[src/rtl/jk_bank_if.sv]
// jk_bank_if
//   Bundles the request/command/status signals between the control agents
//   and jk_bank_arbiter.
//
//   Optional feature macro: JK_BANK_LOCK_EN. When it is defined, the
//   per-requester "lock" signal is added to the bundle and to both modports.
//
//   Signals
//     req   N_REQ        request per requester; held until its gnt bit is seen
//     cmd   2*N_REQ      cmd[2i+1:2i]: 00 hold, 01 reset, 10 set, 11 toggle
//     mask  WIDTH*N_REQ  mask[WIDTH*i +: WIDTH] selects the bits requester i acts on
//     clr   1            synchronous clear of the whole bank
//     lock  N_REQ        (JK_BANK_LOCK_EN only) keep the grant on the same requester
//     gnt   N_REQ        registered one-hot grant pulse
//     q     WIDTH        bank state
//     qbar  WIDTH        always ~q
//     busy  1            combinational |req
//
//   Modports
//     master  the control agents (drive requests, observe grant/state)
//     slave   the arbiter (observe requests, drive grant/state)
interface jk_bank_if #(
  parameter int WIDTH = 4,
  parameter int N_REQ = 4
);
  logic [N_REQ-1:0]       req;
  logic [2*N_REQ-1:0]     cmd;
  logic [WIDTH*N_REQ-1:0] mask;
  logic                   clr;
`ifdef JK_BANK_LOCK_EN
  logic [N_REQ-1:0]       lock;
`endif
  logic [N_REQ-1:0]       gnt;
  logic [WIDTH-1:0]       q;
  logic [WIDTH-1:0]       qbar;
  logic                   busy;

`ifdef JK_BANK_LOCK_EN
  modport master (
    output req, cmd, mask, clr, lock,
    input  gnt, q, qbar, busy
  );

  modport slave (
    input  req, cmd, mask, clr, lock,
    output gnt, q, qbar, busy
  );
`else
  modport master (
    output req, cmd, mask, clr,
    input  gnt, q, qbar, busy
  );

  modport slave (
    input  req, cmd, mask, clr,
    output gnt, q, qbar, busy
  );
`endif
endinterface

[src/rtl/jk_bank_arbiter.sv]
// jk_bank_arbiter
//   Shares one bank of WIDTH JK flip-flops between N_REQ requesters. A
//   round-robin arbiter picks one requester per clock edge; the winner's
//   2-bit command is decoded into per-bit J/K values and applied to the bits
//   selected by its mask. This block is the only writer of q/qbar.
//
//   Optional feature macro: JK_BANK_LOCK_EN. When defined, a requester that
//   holds lock high during its grant cycle and still requests at the next
//   edge wins again, without the round-robin pointer moving. clr and rst
//   drop the lock.
//
//   Ports
//     clk   in   rising-edge clock
//     rst   in   synchronous reset, active-high
//     bus   jk_bank_if.slave: req/cmd/mask/clr[/lock] in, gnt/q/qbar/busy out
//
//   Timing: 1 cycle from sampled req to gnt/q update, one command per cycle.
//   Edge priority: rst > clr > grant > idle.
module jk_bank_arbiter #(
  parameter int WIDTH = 4,
  parameter int N_REQ = 4
) (
  input  logic     clk,
  input  logic     rst,
  jk_bank_if.slave bus
);

  localparam int PTR_W = $clog2(N_REQ);

  typedef logic [PTR_W-1:0] idx_t;

  // First set request bit searching from p upwards with wrap-around.
  // Returns 1 when any request is present; w holds the winner index.
  function automatic logic rr_pick(input  logic [N_REQ-1:0] r,
                                   input  idx_t             p,
                                   output idx_t             w);
    logic hit;
    idx_t cand;
    int   pos;
    hit = 1'b0;
    w   = '0;
    for (int i = 0; i < N_REQ; i++) begin
      pos = int'(p) + i;
      if (pos >= N_REQ) pos = pos - N_REQ;
      cand = idx_t'(pos);
      if (!hit && r[cand]) begin
        hit = 1'b1;
        w   = cand;
      end
    end
    return hit;
  endfunction

  // Pointer value one past the winner, modulo N_REQ (N_REQ need not be a
  // power of two, so the wrap is explicit).
  function automatic idx_t ptr_after(input idx_t w);
    if (int'(w) == N_REQ - 1) return '0;
    return w + idx_t'(1);
  endfunction

  // JK next state for the masked bits: j = cmd[1], k = cmd[0].
  // hold 00, reset 01, set 10, toggle 11; unmasked bits see j = k = 0.
  function automatic logic [WIDTH-1:0] jk_apply(input logic [WIDTH-1:0] qv,
                                                input logic [1:0]       c,
                                                input logic [WIDTH-1:0] m);
    logic [WIDTH-1:0] j;
    logic [WIDTH-1:0] k;
    j = m & {WIDTH{c[1]}};
    k = m & {WIDTH{c[0]}};
    return (j & ~qv) | (~k & qv);
  endfunction

  // Registered state (visible in the cycle after the deciding edge).
  logic [N_REQ-1:0] gnt_p1;
  logic [WIDTH-1:0] q_p1;
  idx_t             ptr_p1;
  idx_t             win_p1;
  logic             vld_p1;

  // Decision signals for the coming edge.
  logic             rr_hit_p0;
  idx_t             rr_win_p0;
  logic             relock_p0;
  logic             vld_p0;
  idx_t             win_p0;
  logic [1:0]       cmd_p0;
  logic [WIDTH-1:0] mask_p0;
  logic [WIDTH-1:0] q_nxt_p0;
  logic [N_REQ-1:0] gnt_nxt_p0;
  idx_t             ptr_nxt_p0;

  // A grant is outstanding exactly when gnt is non-zero; clr/rst zero gnt,
  // which is also what drops any lock.
  assign vld_p1 = |gnt_p1;

`ifdef JK_BANK_LOCK_EN
  assign relock_p0 = vld_p1 && bus.lock[win_p1] && bus.req[win_p1];
`else
  assign relock_p0 = 1'b0;
`endif

  // ---- stage p0: arbitration, command select, JK decode ----
  always_comb begin
    rr_win_p0  = '0;
    rr_hit_p0  = rr_pick(bus.req, ptr_p1, rr_win_p0);
    vld_p0     = rr_hit_p0;
    win_p0     = rr_win_p0;
    ptr_nxt_p0 = ptr_after(rr_win_p0);
    if (relock_p0) begin
      vld_p0     = 1'b1;
      win_p0     = win_p1;
      ptr_nxt_p0 = ptr_p1;
    end

    // cmd/mask of non-winners never reach the bank.
    cmd_p0  = '0;
    mask_p0 = '0;
    for (int i = 0; i < N_REQ; i++) begin
      if (win_p0 == idx_t'(i)) begin
        cmd_p0  = bus.cmd[2*i +: 2];
        mask_p0 = bus.mask[WIDTH*i +: WIDTH];
      end
    end

    q_nxt_p0   = jk_apply(q_p1, cmd_p0, mask_p0);
    gnt_nxt_p0 = {{(N_REQ-1){1'b0}}, 1'b1} << win_p0;
  end

  // ---- stage p1: bank, grant and pointer registers ----
  always_ff @(posedge clk) begin
    if (rst) begin
      gnt_p1 <= '0;
      q_p1   <= '0;
      ptr_p1 <= '0;
      win_p1 <= '0;
    end else if (bus.clr) begin
      // Pending requests are left alone and compete at the next edge.
      gnt_p1 <= '0;
      q_p1   <= '0;
    end else if (vld_p0) begin
      gnt_p1 <= gnt_nxt_p0;
      q_p1   <= q_nxt_p0;
      ptr_p1 <= ptr_nxt_p0;
      win_p1 <= win_p0;
    end else begin
      gnt_p1 <= '0;
    end
  end

  assign bus.gnt  = gnt_p1;
  assign bus.q    = q_p1;
  assign bus.qbar = ~q_p1;
  assign bus.busy = |bus.req;

endmodule

[src/flat_wrapper.sv]
// flat-port wrapper written by rule: the top's interface ports become plain ports
module jk_bank_arbiter_flat 
#(
  parameter int WIDTH = 4,
  parameter int N_REQ = 4
)
  (clk, rst, bus_req, bus_cmd, bus_mask, bus_clr, bus_gnt, bus_q, bus_qbar, bus_busy);
  jk_bank_if #(.WIDTH(WIDTH), .N_REQ(N_REQ)) bus_i ();
  input  logic clk;
  input  logic rst;
  input wire logic [$bits(bus_i.req)-1:0] bus_req;
  input wire logic [$bits(bus_i.cmd)-1:0] bus_cmd;
  input wire logic [$bits(bus_i.mask)-1:0] bus_mask;
  input wire logic [$bits(bus_i.clr)-1:0] bus_clr;
  output wire logic [$bits(bus_i.gnt)-1:0] bus_gnt;
  output wire logic [$bits(bus_i.q)-1:0] bus_q;
  output wire logic [$bits(bus_i.qbar)-1:0] bus_qbar;
  output wire logic [$bits(bus_i.busy)-1:0] bus_busy;
  assign bus_i.req = bus_req;
  assign bus_i.cmd = bus_cmd;
  assign bus_i.mask = bus_mask;
  assign bus_i.clr = bus_clr;
  assign bus_gnt = bus_i.gnt;
  assign bus_q = bus_i.q;
  assign bus_qbar = bus_i.qbar;
  assign bus_busy = bus_i.busy;
  jk_bank_arbiter #(.WIDTH(WIDTH), .N_REQ(N_REQ)) u_core (.clk(clk), .rst(rst), .bus(bus_i));
endmodule
[config.mk]
export PLATFORM = ihp-sg13g2
export DESIGN_NAME = jk_bank_arbiter_flat
export DESIGN_NICKNAME = d
export VERILOG_FILES = /design/src/rtl/jk_bank_if.sv /design/src/rtl/jk_bank_arbiter.sv /design/src/flat_wrapper.sv
export SDC_FILE = /design/constraint.sdc
export NUM_CORES = 1
export LEC_CHECK = 0
export BUFFER_PORTS_ARGS = -buffer_cell sg13g2_buf_2
export CAP_MARGIN = 20
export CORE_AREA = 24 24 87 90
export CTS_BUF_LIST = sg13g2_buf_4 sg13g2_buf_8 sg13g2_buf_16
export DETAILED_ROUTE_END_ITERATION = 8
export DIE_AREA = 0 0 111 114
export SETUP_SLACK_MARGIN = 0.15
export SLEW_MARGIN = 5
export SYNTH_ARGS = -nofsm -noshare
export SYNTH_HDL_FRONTEND = slang
export SYNTH_SLANG_ARGS = --single-unit
[constraint.sdc]
create_clock -name clk -period 2.01 [get_ports clk]
set_clock_uncertainty 0.15 [all_clocks]
set_input_delay 0.402 -clock clk [delete_from_list [all_inputs] [get_ports clk]]
set_output_delay 0.402 -clock clk [all_outputs]
set_load 0.02 [all_outputs]
[ihp-sg13g2_excerpts/config.mk]
# Excerpt of ihp-sg13g2/config.mk
# The design's config.mk overrides what is set with ?=.
export DONT_USE_CELLS += \
sg13g2_lgcp_1 \
sg13g2_sighold \
sg13g2_slgcp_1 \
sg13g2_dfrbp_2
export IO_PLACER_V ?= Metal2
export IO_PLACER_H ?= Metal3
export CORE_MARGIN ?= 17.5
export PLACE_DENSITY ?= 0.65
export MIN_ROUTING_LAYER    ?= Metal2
export MAX_ROUTING_LAYER    ?= Metal5
[ihp-sg13g2_excerpts/tech.lef]
# Excerpt of ihp-sg13g2/lef/sg13g2_tech.lef
LAYER Metal1
  TYPE ROUTING ;
  DIRECTION HORIZONTAL ;
  PITCH 0.42 ;
  WIDTH 0.16 ;
END Metal1
LAYER Metal2
  TYPE ROUTING ;
  DIRECTION VERTICAL ;
  PITCH 0.48 ;
  WIDTH 0.20 ;
END Metal2
LAYER Metal3
  TYPE ROUTING ;
  DIRECTION HORIZONTAL ;
  PITCH 0.42 ;
  WIDTH 0.20 ;
END Metal3
LAYER Metal4
  TYPE ROUTING ;
  DIRECTION VERTICAL ;
  PITCH 0.48 ;
  WIDTH 0.20 ;
END Metal4
LAYER Metal5
  TYPE ROUTING ;
  DIRECTION HORIZONTAL ;
  PITCH 0.42 ;
  WIDTH 0.20 ;
END Metal5
# Excerpt of ihp-sg13g2/lef/sg13g2_stdcell.lef
SITE CoreSite
  CLASS CORE ;
  SIZE 0.48 BY 3.78 ;
END CoreSite
[ihp-sg13g2_excerpts/setRC.tcl]
# Excerpt of ihp-sg13g2/setRC.tcl
# Resistance in kohm and capacitance in pF, per um of wire. Final timing uses extracted values instead.
set_layer_rc -layer Metal2 -resistance 2.53519E-03 -capacitance 1.69121E-04
set_layer_rc -layer Metal3 -resistance 1.54329E-03 -capacitance 1.82832E-04
set_layer_rc -layer Metal4 -resistance 6.31424E-04 -capacitance 1.66454E-04
set_layer_rc -layer Metal5 -resistance 6.84051E-04 -capacitance 8.57431E-05
set_wire_rc -signal -resistance 2.07259E-03 -capacitance 1.73072E-04
set_wire_rc -clock -resistance 2.48603E-03 -capacitance 1.44812E-04
[ihp-sg13g2_excerpts/cells.lib]
/* Parts of the Liberty data used for synthesis and timing (excerpt, values as in the source).
   Cells: for some kinds of gate, the type with the most instances after synthesis (run 1). It also
   covers part of the worst setup path after layout (run 1). Some of that path's arcs have their
   delay table, with only the index points near the path's slews and loads. Where several tables fit
   an arc's edges, the slowest sets its delay; tables that set no delay on this path are left out.
   The other tables are samples, cut to their first index points. Everything else is left out. */
/* ihp-sg13g2/lib/sg13g2_stdcell_typ_1p20V_25C.lib */
library (sg13g2_stdcell_typ_1p20V_25C) {
  delay_model : table_lookup;
  capacitive_load_unit (1,pf);
  leakage_power_unit : "1pW";
  time_unit : "1ns";
  voltage_unit : "1V";
  nom_temperature : 25;
  nom_voltage : 1.2;
  operating_conditions (sg13g2_stdcell_typ_1p20V_25C) {
    process : 1;
    temperature : 25;
    voltage : 1.2;
  }
  lu_table_template (TIMING_DELAY_7x7ds1) {
    variable_1 : input_net_transition;
    variable_2 : total_output_net_capacitance;
  }
  power_lut_template (passive_POWER_7x1ds1) {
    variable_1 : input_transition_time;
  }
  cell (sg13g2_a21oi_2) {
    area : 14.5152;
    pin (Y) {
      direction : "output";
      function : "!((A1*A2)+B1)";
      timing () {
        related_pin : "A2";
        timing_sense : negative_unate;
        timing_type : combinational;
        cell_rise (TIMING_DELAY_7x7ds1) {
          index_1 ("0.0186, 0.0966, 0.174");
          index_2 ("0.001, 0.0468, 0.078");
          values ( \
            "0.0509954, 0.185723, 0.276053", \
            "0.0785486, 0.218856, 0.309313", \
            "0.0945351, 0.246691, 0.338073" \
          );
        }
      }
    }
    pin (A1) {
      direction : "input";
      capacitance : 0.00581304;
    }
    pin (A2) {
      direction : "input";
      capacitance : 0.00608028;
    }
    pin (B1) {
      direction : "input";
      capacitance : 0.00564011;
    }
  }
  cell (sg13g2_buf_2) {
    area : 9.072;
    pin (X) {
      direction : "output";
      function : "A";
      timing () {
        related_pin : "A";
        timing_sense : positive_unate;
        timing_type : combinational;
        cell_fall (TIMING_DELAY_7x7ds1) {
          index_1 ("0.0186, 0.0966");
          index_2 ("0.001, 0.0468");
          values ( \
            "0.0610477, 0.122568", \
            "0.0973287, 0.160149" \
          );
        }
      }
    }
    pin (A) {
      direction : "input";
      capacitance : 0.00261926;
    }
  }
  cell (sg13g2_dfrbpq_1) {
    area : 48.9888;
    cell_leakage_power : 510.516;
    pin (Q) {
      direction : "output";
      function : "IQ";
    }
    pin (CLK) {
      direction : "input";
      capacitance : 0.00276968;
      internal_power () {
        rise_power (passive_POWER_7x1ds1) {
          index_1 ("0.0186, 0.0966");
          values ( \
            "0.0110468, 0.0106605" \
          );
        }
      }
    }
    pin (D) {
      direction : "input";
      capacitance : 0.00141962;
    }
    pin (RESET_B) {
      direction : "input";
      capacitance : 0.00508666;
    }
    ff (IQ,IQN) {
      clear : "RESET_B'";
      clocked_on : "CLK";
      next_state : "D";
    }
  }
  cell (sg13g2_inv_1) {
    area : 5.4432;
    cell_leakage_power : 63.0032;
    pin (Y) {
      direction : "output";
      function : "!(A)";
    }
    pin (A) {
      direction : "input";
      capacitance : 0.00286745;
    }
  }
  cell (sg13g2_mux2_1) {
    area : 18.144;
    cell_leakage_power : 246.339;
    pin (X) {
      direction : "output";
      function : "(!S*A0)+(S*A1)";
      timing () {
        related_pin : "S";
        timing_sense : negative_unate;
        timing_type : combinational;
        when : "(A0 * !A1)";
        cell_fall (TIMING_DELAY_7x7ds1) {
          index_1 ("0.0966, 0.174");
          index_2 ("0.001, 0.0234");
          values ( \
            "0.171992, 0.237997", \
            "0.193266, 0.259153" \
          );
        }
      }
    }
    pin (A0) {
      direction : "input";
      capacitance : 0.00278055;
    }
    pin (A1) {
      direction : "input";
      capacitance : 0.00288461;
    }
    pin (S) {
      direction : "input";
      capacitance : 0.00505031;
    }
  }
  cell (sg13g2_nor2_1) {
    area : 7.2576;
    cell_leakage_power : 82.9235;
    pin (Y) {
      direction : "output";
      function : "!(A+B)";
    }
    pin (A) {
      direction : "input";
      capacitance : 0.00304068;
    }
    pin (B) {
      direction : "input";
      capacitance : 0.00291906;
    }
  }
  cell (sg13g2_o21ai_1) {
    area : 9.072;
    cell_leakage_power : 126.64;
    pin (Y) {
      direction : "output";
      function : "!((A1+A2)*B1)";
      timing () {
        related_pin : "A2";
        timing_sense : negative_unate;
        timing_type : combinational;
        cell_fall (TIMING_DELAY_7x7ds1) {
          index_1 ("0.0186, 0.0966, 0.174");
          index_2 ("0.001, 0.0234, 0.039");
          values ( \
            "0.0393224, 0.133673, 0.19786", \
            "0.0625656, 0.168741, 0.233757", \
            "0.0752713, 0.197652, 0.26575" \
          );
        }
      }
    }
    pin (A1) {
      direction : "input";
      capacitance : 0.00337155;
    }
    pin (A2) {
      direction : "input";
      capacitance : 0.0033406;
    }
    pin (B1) {
      direction : "input";
      capacitance : 0.00320963;
    }
  }
}
# --- The excerpt's cells in the synthesized netlist (run 1) ---
synth_cell_usage:
  columns: ["cell_type", "n", "area_um2"]
  rows:
  - ["inv_1", 18, 98.0]
  - ["dfrbpq_1", 10, 489.9]
  - ["mux2_1", 8, 145.2]
  - ["o21ai_1", 8, 72.6]
  - ["nor2_1", 7, 50.8]
  - ["a21oi_2", 6, 87.1]
  - ["types not in the excerpt (14)", 32, 402.6]
  - ["total", 89, 1346.1]

# --- Worst setup path after layout (run 1), arc by arc ---
# With extracted wires. A load is pins plus wire; the timer also models wire resistance, so a delay can differ from the table's value at that load.
layout_launch:
  path_kind: "input port to flip-flop"
  input_arrival_ns: 0.4020
layout_path_arcs:
  columns: ["cell_type", "arc", "edges", "wire_delay_in_ns", "input_slew_ns", "fanout", "output_load_pF", "arc_delay_ns", "t_out_ns"]
  rows:
  - ["buf_2", "A->X", "fall->fall", 0.0000, 0.0001, 6, 0.0301, 0.0912, 0.4932]
  - ["a21oi_2", "A2->Y", "fall->rise", 0.0002, 0.0574, 1, 0.0051, 0.0770, 0.5704]
  - ["o21ai_1", "A2->Y", "rise->fall", 0.0000, 0.0516, 1, 0.0087, 0.0832, 0.6536]
  - ["a21oi_2", "A2->Y", "fall->rise", 0.0001, 0.0685, 7, 0.0369, 0.1769, 0.8306]
  - ["buf_1", "A->X", "rise->rise", 0.0003, 0.1750, 5, 0.0328, 0.1970, 1.0279]
  - ["mux2_1", "S->X", "rise->fall", 0.0004, 0.1399, 1, 0.0042, 0.1934, 1.2217]
  - ["a22oi_1", "A2->Y", "fall->rise", 0.0000, 0.0378, 2, 0.0099, 0.1211, 1.3428]
  - ["o21ai_1", "A2->Y", "rise->fall", 0.0002, 0.1190, 1, 0.0068, 0.0952, 1.4381]
  - ["a21oi_2", "A2->Y", "fall->rise", 0.0000, 0.0645, 1, 0.0018, 0.0697, 1.5079]
layout_path_end:
  t_arrival_ns: 1.5079
  required_time_ns: 1.9049
  setup_slack_ns: 0.3970

==> results of run 1 <==
==> worst min path at each step <==
stage | from | endpoint | slack [ps] | depth (start not counted)
finish | u_core.bus.q[1]$_SDFFE_PP0P_ | u_core.bus.q[1]$_SDFFE_PP0P_ | 200 | 2
detailed placement | u_core.bus.q[1]$_SDFFE_PP0P_ | u_core.bus.q[1]$_SDFFE_PP0P_ | 190 | 2
global placement | u_core.bus.q[2]$_SDFFE_PP0P_ | u_core.bus.q[2]$_SDFFE_PP0P_ | 180 | 2
CTS | u_core.bus.q[1]$_SDFFE_PP0P_ | u_core.bus.q[1]$_SDFFE_PP0P_ | 200 | 2
global route | rst | u_core.ptr_p1[0]$_SDFFE_PP0P_ | 210 | 2
floorplan | u_core.ptr_p1[0]$_SDFFE_PP0P_ | u_core.ptr_p1[0]$_SDFFE_PP0P_ | 180 | 2
==> through the flow <==
step                      power [mW]  worst slack (ps)  instances
after floorplan               0.3950             452.6         98
after global placement        0.4369             266.0        143
after detailed placement      0.4421             223.4        143
after CTS                     0.5364             397.1        146
after global routing          0.5573             320.2        146
final                         0.5322             397.0        146
==> area by class of cell <==
| class | count | area [um2] | share of cell area, % |
|---|---|---|---|
| clock buffers | 3 | 43.55 | 2.362 |
| inverters | 18 | 97.98 | 5.315 |
| multi-input cells | 58 | 720.3 | 39.07 |
| flip-flops and latches | 10 | 489.9 | 26.57 |
| tie cells | 10 | 72.58 | 3.937 |
| repair buffers | 47 | 419.1 | 22.74 |
==> per-layer routing <==
metal,share of wire [%],vias to the layer above
Metal3,41,5
Metal1,-,417
Metal5,0,-
Metal2,59,326
Metal4,0.37,0
==> power by group through the flow <==
stage | Clock (mW) | Combinational (mW) | Sequential [mW]
2_1_floorplan | 0 | 0.0959 | 0.299
3_5_place_dp | 0 | 0.146 | 0.296
3_3_place_gp | 0 | 0.141 | 0.296
5_1_grt | 0.103 | 0.160 | 0.294
6_report | 0.0942 | 0.145 | 0.293
4_1_cts | 0.0971 | 0.146 | 0.293
==> kinds of logic after synthesis <==
family | Yosys count | share of synthesized area, %
AO/OA/AOI/OAI | 22 | 17.78
AND/OR/NAND/NOR | 25 | 18.20
flip-flops | 10 | 36.39
other | 1 | 0.5391
XOR/XNOR | 1 | 1.078
buffers and inverters | 20 | 9.570
multiplexers | 10 | 16.44
==> state kept, by name (all words and copies together), names as in the netlist <==
signal and count:
u_core.bus.gnt 4, u_core.ptr_p1 2, u_core.bus.q 4
==> worst min-delay path: cells and delay by family, from the launching register on <==
family | cells | cell delay, ps
DFF | 1 | 200
AOI/OAI and AO/OA | 2 | 110
==> cells in the mapped netlist <==
cell type	n	area [um2]
or3_2	2	29.03
nor3_2	1	16.33
mux2_1	8	145.2
nor4_1	3	32.66
tiehi	1	7.258
mux4_1	2	76.20
buf_1	1	7.258
dfrbpq_1	10	489.9
nand2_1	4	29.03
o21ai_1	8	72.58
or2_1	1	9.072
a21oi_2	6	87.09
a21oi_1	4	36.29
a22oi_1	4	43.39
buf_8	1	23.59
nor2_1	7	50.80
xnor2_1	1	14.52
nand2b_1	3	27.22
or3_1	4	50.80
inv_1	18	97.98
==> run_results.csv, run 1 <==
group,metric,value,unit
worst_setup_path,critical_path.endpoint,"u_core.bus.q[3]$_SDFFE_PP0P_",
sta,setup_viol,0,
power,p_sw,0.1186,mW
sta,timing.final.crit_share,80.25,%
cells_and_area,nets,179,
route,wl,3530,um
power,p_int,0.4135,mW
cells_and_area,final_util,48.47,%
worst_setup_path,worst_ep_required_time,1900,ps
power,ir_drop,500.8,uV
route,firstDrtPassIters,4,
die,taps,0,
power,p_per_area,288.7,nW/um2
power,swShare,22.28,%
power,p_leak,130.5,nW
clock_tree,clkTransAtPathRegs,40,ps
worst_setup_path,path_buf_inv,2,
flow_run,cap_viol_max_count,0,
global_routing,grt_pass1_vias,754,
sta,drv_slew,0,
sta,hold_viol,0,
worst_setup_path,cp_max_fo,7,
global_routing,grt_max_degree,8,
worst_setup_path,worst_r2r_endpoint,"u_core.bus.q[3]$_SDFFE_PP0P_",
worst_setup_path,path_depth,9,
die,std_cell_rows,16,
placement,dpl.hpwl,3153,um
worst_setup_path,ff2ff_setup_slack,480,ps
route,viasPerCell,5.123,
cells_and_area,final_cell_mix,"43 x buf_2, 18 x inv_1, 10 x dfrbpq_1, 10 x tiehi",
cells_and_area,stdcell_area,1843,um2
logic_synthesis,synth_cell_types,20,
worst_setup_path,critPathArrivalTime,1510,ps
worst_setup_path,cp_slowest_stage_delay,200,ps
clock_tree,post-cts-setup-buffer-count,0,
power,pwr-share-clk,17.7,%
global_routing,grt_pass1_wl,5133,um
global_routing,metal2_usage,10.99,%
die,core_region_area,3803,um2
route,wl_per_cell,24.18,um
route,vias,748,
worst_setup_path,critical_path_class,"input port to flop",
global_routing,use_metal4,0,%
global_routing,use_metal3,5.428,%
placement,place_area,1800,um2
sta,rsz0062_at_grt,"false",
global_routing,grtUsageTotal,3.911,%
die,die_w,111,um
placement,gp_congestion,0.5306,
worst_setup_path,worst_path_max_delay_cell,"buf_1",
sta,max_freq,0.6200,GHz
global_routing,grt.busiest_layer,"Metal2",
clock_tree,htreeDepth,1,
sta,drv_fanout,0,
clock_tree,cts_resized,0,
route,metal2_length,2067,um
logic_synthesis,syn_area,1346,um2
cells_and_area,nFillCells,242,
route,drtAntennaViolNets,0,
route,initialDrtViolationCount,28,
route,drc,0,
worst_setup_path,crit_path_start_kind,"input port",
sta,min_period,1613,ps
placement,portBuffers,43,
worst_setup_path,endpoint_kind,"flop",
worst_setup_path,crit_path_start,"bus_req[0]",
logic_synthesis,syn_avg_cell_area,15.13,um2
power,comb_power_share,27.2,%
sta,whs,199.2,ps
logic_synthesis,ys_ff_latch,10,
die,dieHeight,114,um
worst_setup_path,crit_family,"compound AO/OA/AOI/OAI gates",
cells_and_area,final_common_cell,"buf_2",
route,route.metal3.wl,1449,um
worst_setup_path,critical_path.most_common_cell,"a21oi_2",
run_status,status,"finished clean",
cells_and_area,drive_gt1_share,37.67,%
sta,relSlewSlack,90.58,%
logic_synthesis,synth_cells,89,
worst_setup_path,timing.rr.start,"u_core.ptr_p1[1]$_SDFFE_PP0P_",
clock_tree,cts_buffers,3,
sta,fin_tns_setup,0,ps
global_routing,grt_overflow_total,0,
logic_synthesis,seq_area_frac_synth,36.39,%
clock_tree,clockBufferDepth,2,
cells_and_area,num_antenna_cells,0,
power,power_frac_seq,55.1,%
die,die-area,12650,um2
sta,worst_pin_slew,236.2,ps
die,start_util,35.40,%
clock_tree,clock_tree.root_cell,"buf_4",
cells_and_area,areaGrowthSynthToFinish,36.93,%
worst_setup_path,path_cells,"buf_2 > a21oi_2 > o21ai_1 > a21oi_2 > buf_1 > mux2_1 > a22oi_1 > o21ai_1 > a21oi_2",
die,pin_count,44,
global_routing,antenna_found_initial,0,
worst_setup_path,worstRegToRegCells,8,
logic_synthesis,ys_warn_count,1,
clock_tree,clk_latency,160,ps
clock_tree,cts.sinks,10,
clock_tree,ctsHoldBuffers,0,
clock_tree,cts_tree,"done",
route,dr_wl_metal4,13,um
hold_path,hp-class,"flop to flop",
No activity file was read; power rests on OpenSTA's default activity.
==> run 2: changes to the inputs <==
Settings changed: ABC_AREA set to 1, PLACE_DENSITY set to 0.75.
Clock period 2.01 ns to 1.6 ns, I/O delays scaled along.
==> run 2 against run 1 <==
Compared with the run above: the run now ends with setup timing unresolved; via count grew 72%; synthesized cell count increased by 89%; final cell count rose by 75%; worst hold slack lost 38 ps; final area increased by 44%; critical path type is now flop to flop.
==> run_results.csv, run 2 <==
group,metric,value,unit
clock_tree,cts_tree,"done",
hold_path,hp-class,"flop to flop",
logic_synthesis,syn_area,1813,um2
die,die_w,111,um
sta,setup_viol,5,
cells_and_area,final_cell_mix,"54 x nand2_1, 48 x buf_2, 26 x buf_1",
clock_tree,clk_latency,170,ps
route,metal2_length,2577,um
sta,setup_slack,-124.2,ps
worst_setup_path,cp_max_fo,6,
route,firstDrtPassIters,4,
global_routing,antenna_found_initial,0,
clock_tree,clockBufferDepth,2,
sta,relSlewSlack,91.67,%
route,wl,5003,um
cells_and_area,nets,287,
clock_tree,htreeDepth,1,
placement,dpl_worst_slack,-187.7,ps
route,viasPerCell,5.059,
cells_and_area,areaGrowthSynthToFinish,46.25,%
route,wl_per_cell,19.62,um
sta,worst_pin_slew,209.0,ps
die,start_util,47.66,%
logic_synthesis,synth_top_cells_by_area,"dfrbpq_1 27%, nand2_1 26%, nor2_1 9.2%",
clock_tree,cts_buffers,3,
run_status,status,"complete, but fails checks",
die,pin_count,44,
die,core_region_area,3803,um2
sta,drv_fanout,0,
logic_synthesis,seq_area_frac_synth,27.03,%
logic_synthesis,syn_avg_cell_area,10.79,um2
sta,rsz0062_at_grt,"true",
flow_run,cap_viol_max_count,0,
cells_and_area,final_common_cell,"nand2_1",
die,dieHeight,114,um
power,p_per_area,827.8,nW/um2
run_status,violations,"setup timing",
placement,portBuffers,43,
global_routing,grt_pass1_vias,1264,
global_routing,grt_overflow_total,0,
route,dr_wl_metal4,154,um
clock_tree,cts.sinks,10,
sta,fin_tns_setup,-490.5,ps
sta,max_freq,0.5800,GHz
route,drtAntennaViolNets,0,
logic_synthesis,yosys.area.top_type,"dfrbpq_1",
clock_tree,ctsHoldBuffers,0,
die,std_cell_rows,16,
logic_synthesis,synth_cells,168,
sta,min_period,1724,ps
die,taps,0,
worst_setup_path,worst_ep_required_time,1510,ps
sta,timing.final.crit_share,107.8,%
global_routing,grt_max_degree,9,
route,initialDrtViolationCount,76,
placement,gp_congestion,0.5827,
worst_setup_path,critical_path_class,"flop to flop",
power,ir_drop,7918,uV
worst_setup_path,endpoint_kind,"flop",
logic_synthesis,ys_ff_latch,10,
route,drc,0,
worst_setup_path,crit_path_start_kind,"flop",
logic_synthesis,synth_top_area_share,27.03,%
placement,dpl.hpwl,4287,um
worst_setup_path,critPathArrivalTime,1630,ps
global_routing,grtUsageTotal,5.423,%
global_routing,grt_pass1_wl,7668,um
route,vias,1290,
sta,whs,161.1,ps
power,p_leak,86.18,nW
cells_and_area,nFillCells,211,
clock_tree,clock_tree.root_cell,"buf_4",
logic_synthesis,synth_cell_types,23,
cells_and_area,ff_latch_area,491.7,um2
cells_and_area,num_antenna_cells,0,
clock_tree,clkTransAtPathRegs,40,ps
logic_synthesis,ys_warn_count,1,
logic_synthesis,ys_top_cells_by_count,"65 x nand2_1, 23 x nor2_1, 16 x inv_1, 16 x nand3_1, 10 x dfrbpq_1",
route,route.metal3.wl,2271,um
logic_synthesis,yosysMostFrequentCell,"nand2_1",
die,die-area,12650,um2
cells_and_area,drive_gt1_share,38.82,%
cells_and_area,multi_input_area,1216,um2
logic_synthesis,synthFlopType,"dfrbpq_1",
sta,hold_viol,0,
sta,drv_slew,0,
[run 2: changes by cell type after synthesis, sizes merged, moves of 6 or more]
| cell | before | now |
|---|---|---|
| mux2 | 8 | 0 |
| nand3 | 0 | 16 |
| or3 | 6 | 0 |
| nor2 | 7 | 29 |
| nand2 | 4 | 71 |
| o21ai | 8 | 1 |
[run 2: cells by family (layout without fill, tap and decap cells)]
logic type	after synthesis	after routing	synth area share (%)
other cells	1	10	0.4004
simple gates	126	126	56.16
flops	10	10	27.03
compound gates	8	8	4.501
buf+inv	21	99	10.31
xor+xnor	2	2	1.602
[run 2: power breakdown]
part / total, mW / internal [mW] / switching, mW
sequential: 0.483 / 0.441 / 0.0421
clock: 0.129 / 0.0707 / 0.0580
combinational: 1.58 / 0.709 / 0.873
total: 2.19 / 1.22 / 0.973
[run 2: layout make-up]
type	count	area share, %
tie	10	2.738
clock buffer	3	1.643
sequential	10	18.55
inverter	17	3.901
multi-input combinational	136	45.86
timing repair buffer	78	27.10
clock inverter	1	0.2053
[run 2: routing by layer]
metal	GRT usage, %	share of wire, %
Metal2	13.81	52
Metal3	8.582	45
Metal4	0	3.1
Metal5	0	0
[run 2: final timing paths]
kind	start	to	slack (ps)	cells past startpoint
max	u_core.ptr_p1[0]$_SDFFE_PP0P_	u_core.bus.q[3]$_SDFFE_PP0P_	-120	18
max reg2reg	u_core.ptr_p1[0]$_SDFFE_PP0P_	u_core.bus.q[3]$_SDFFE_PP0P_	-120	18
min reg2reg	u_core.bus.q[2]$_SDFFE_PP0P_	u_core.bus.q[2]$_SDFFE_PP0P_	160	2
min	u_core.bus.q[2]$_SDFFE_PP0P_	u_core.bus.q[2]$_SDFFE_PP0P_	160	2
[run 2: critical path: stages (launching register included)]
cell and delay, ps:
dfrbpq_2 240, buf_8 100, nand2_1 60, inv_1 50
nor2_2 40, nor2_1 70, nor2_2 60, nand3_1 60
nand3_1 130, buf_1 100, nor2_2 110, buf_1 100
nand2_1 50, nand2_1 40, nor2_2 40, nor2_1 60
nand2_1 60, nand2_1 50, nor2_1 30
[run 2: timing repair]
item                                    in CTS  in global routing
endpoints found under the setup margin       6                 11
pin swaps                                    4                  6
resized for setup                           10                 10
setup buffers                               10                  2
[run 2: metrics by stage]
stage | util (%) | total power, mW | instances | area (um2)
floorplan | - | 1.434 | 177 | 1923
global placement | 63.88 | 1.800 | 239 | 2429
detailed placement | 63.88 | 1.840 | 239 | 2429
CTS | 68.08 | 2.110 | 253 | 2589
global route | 69.70 | 2.368 | 255 | 2651
finish | 69.70 | 2.194 | 255 | 2651
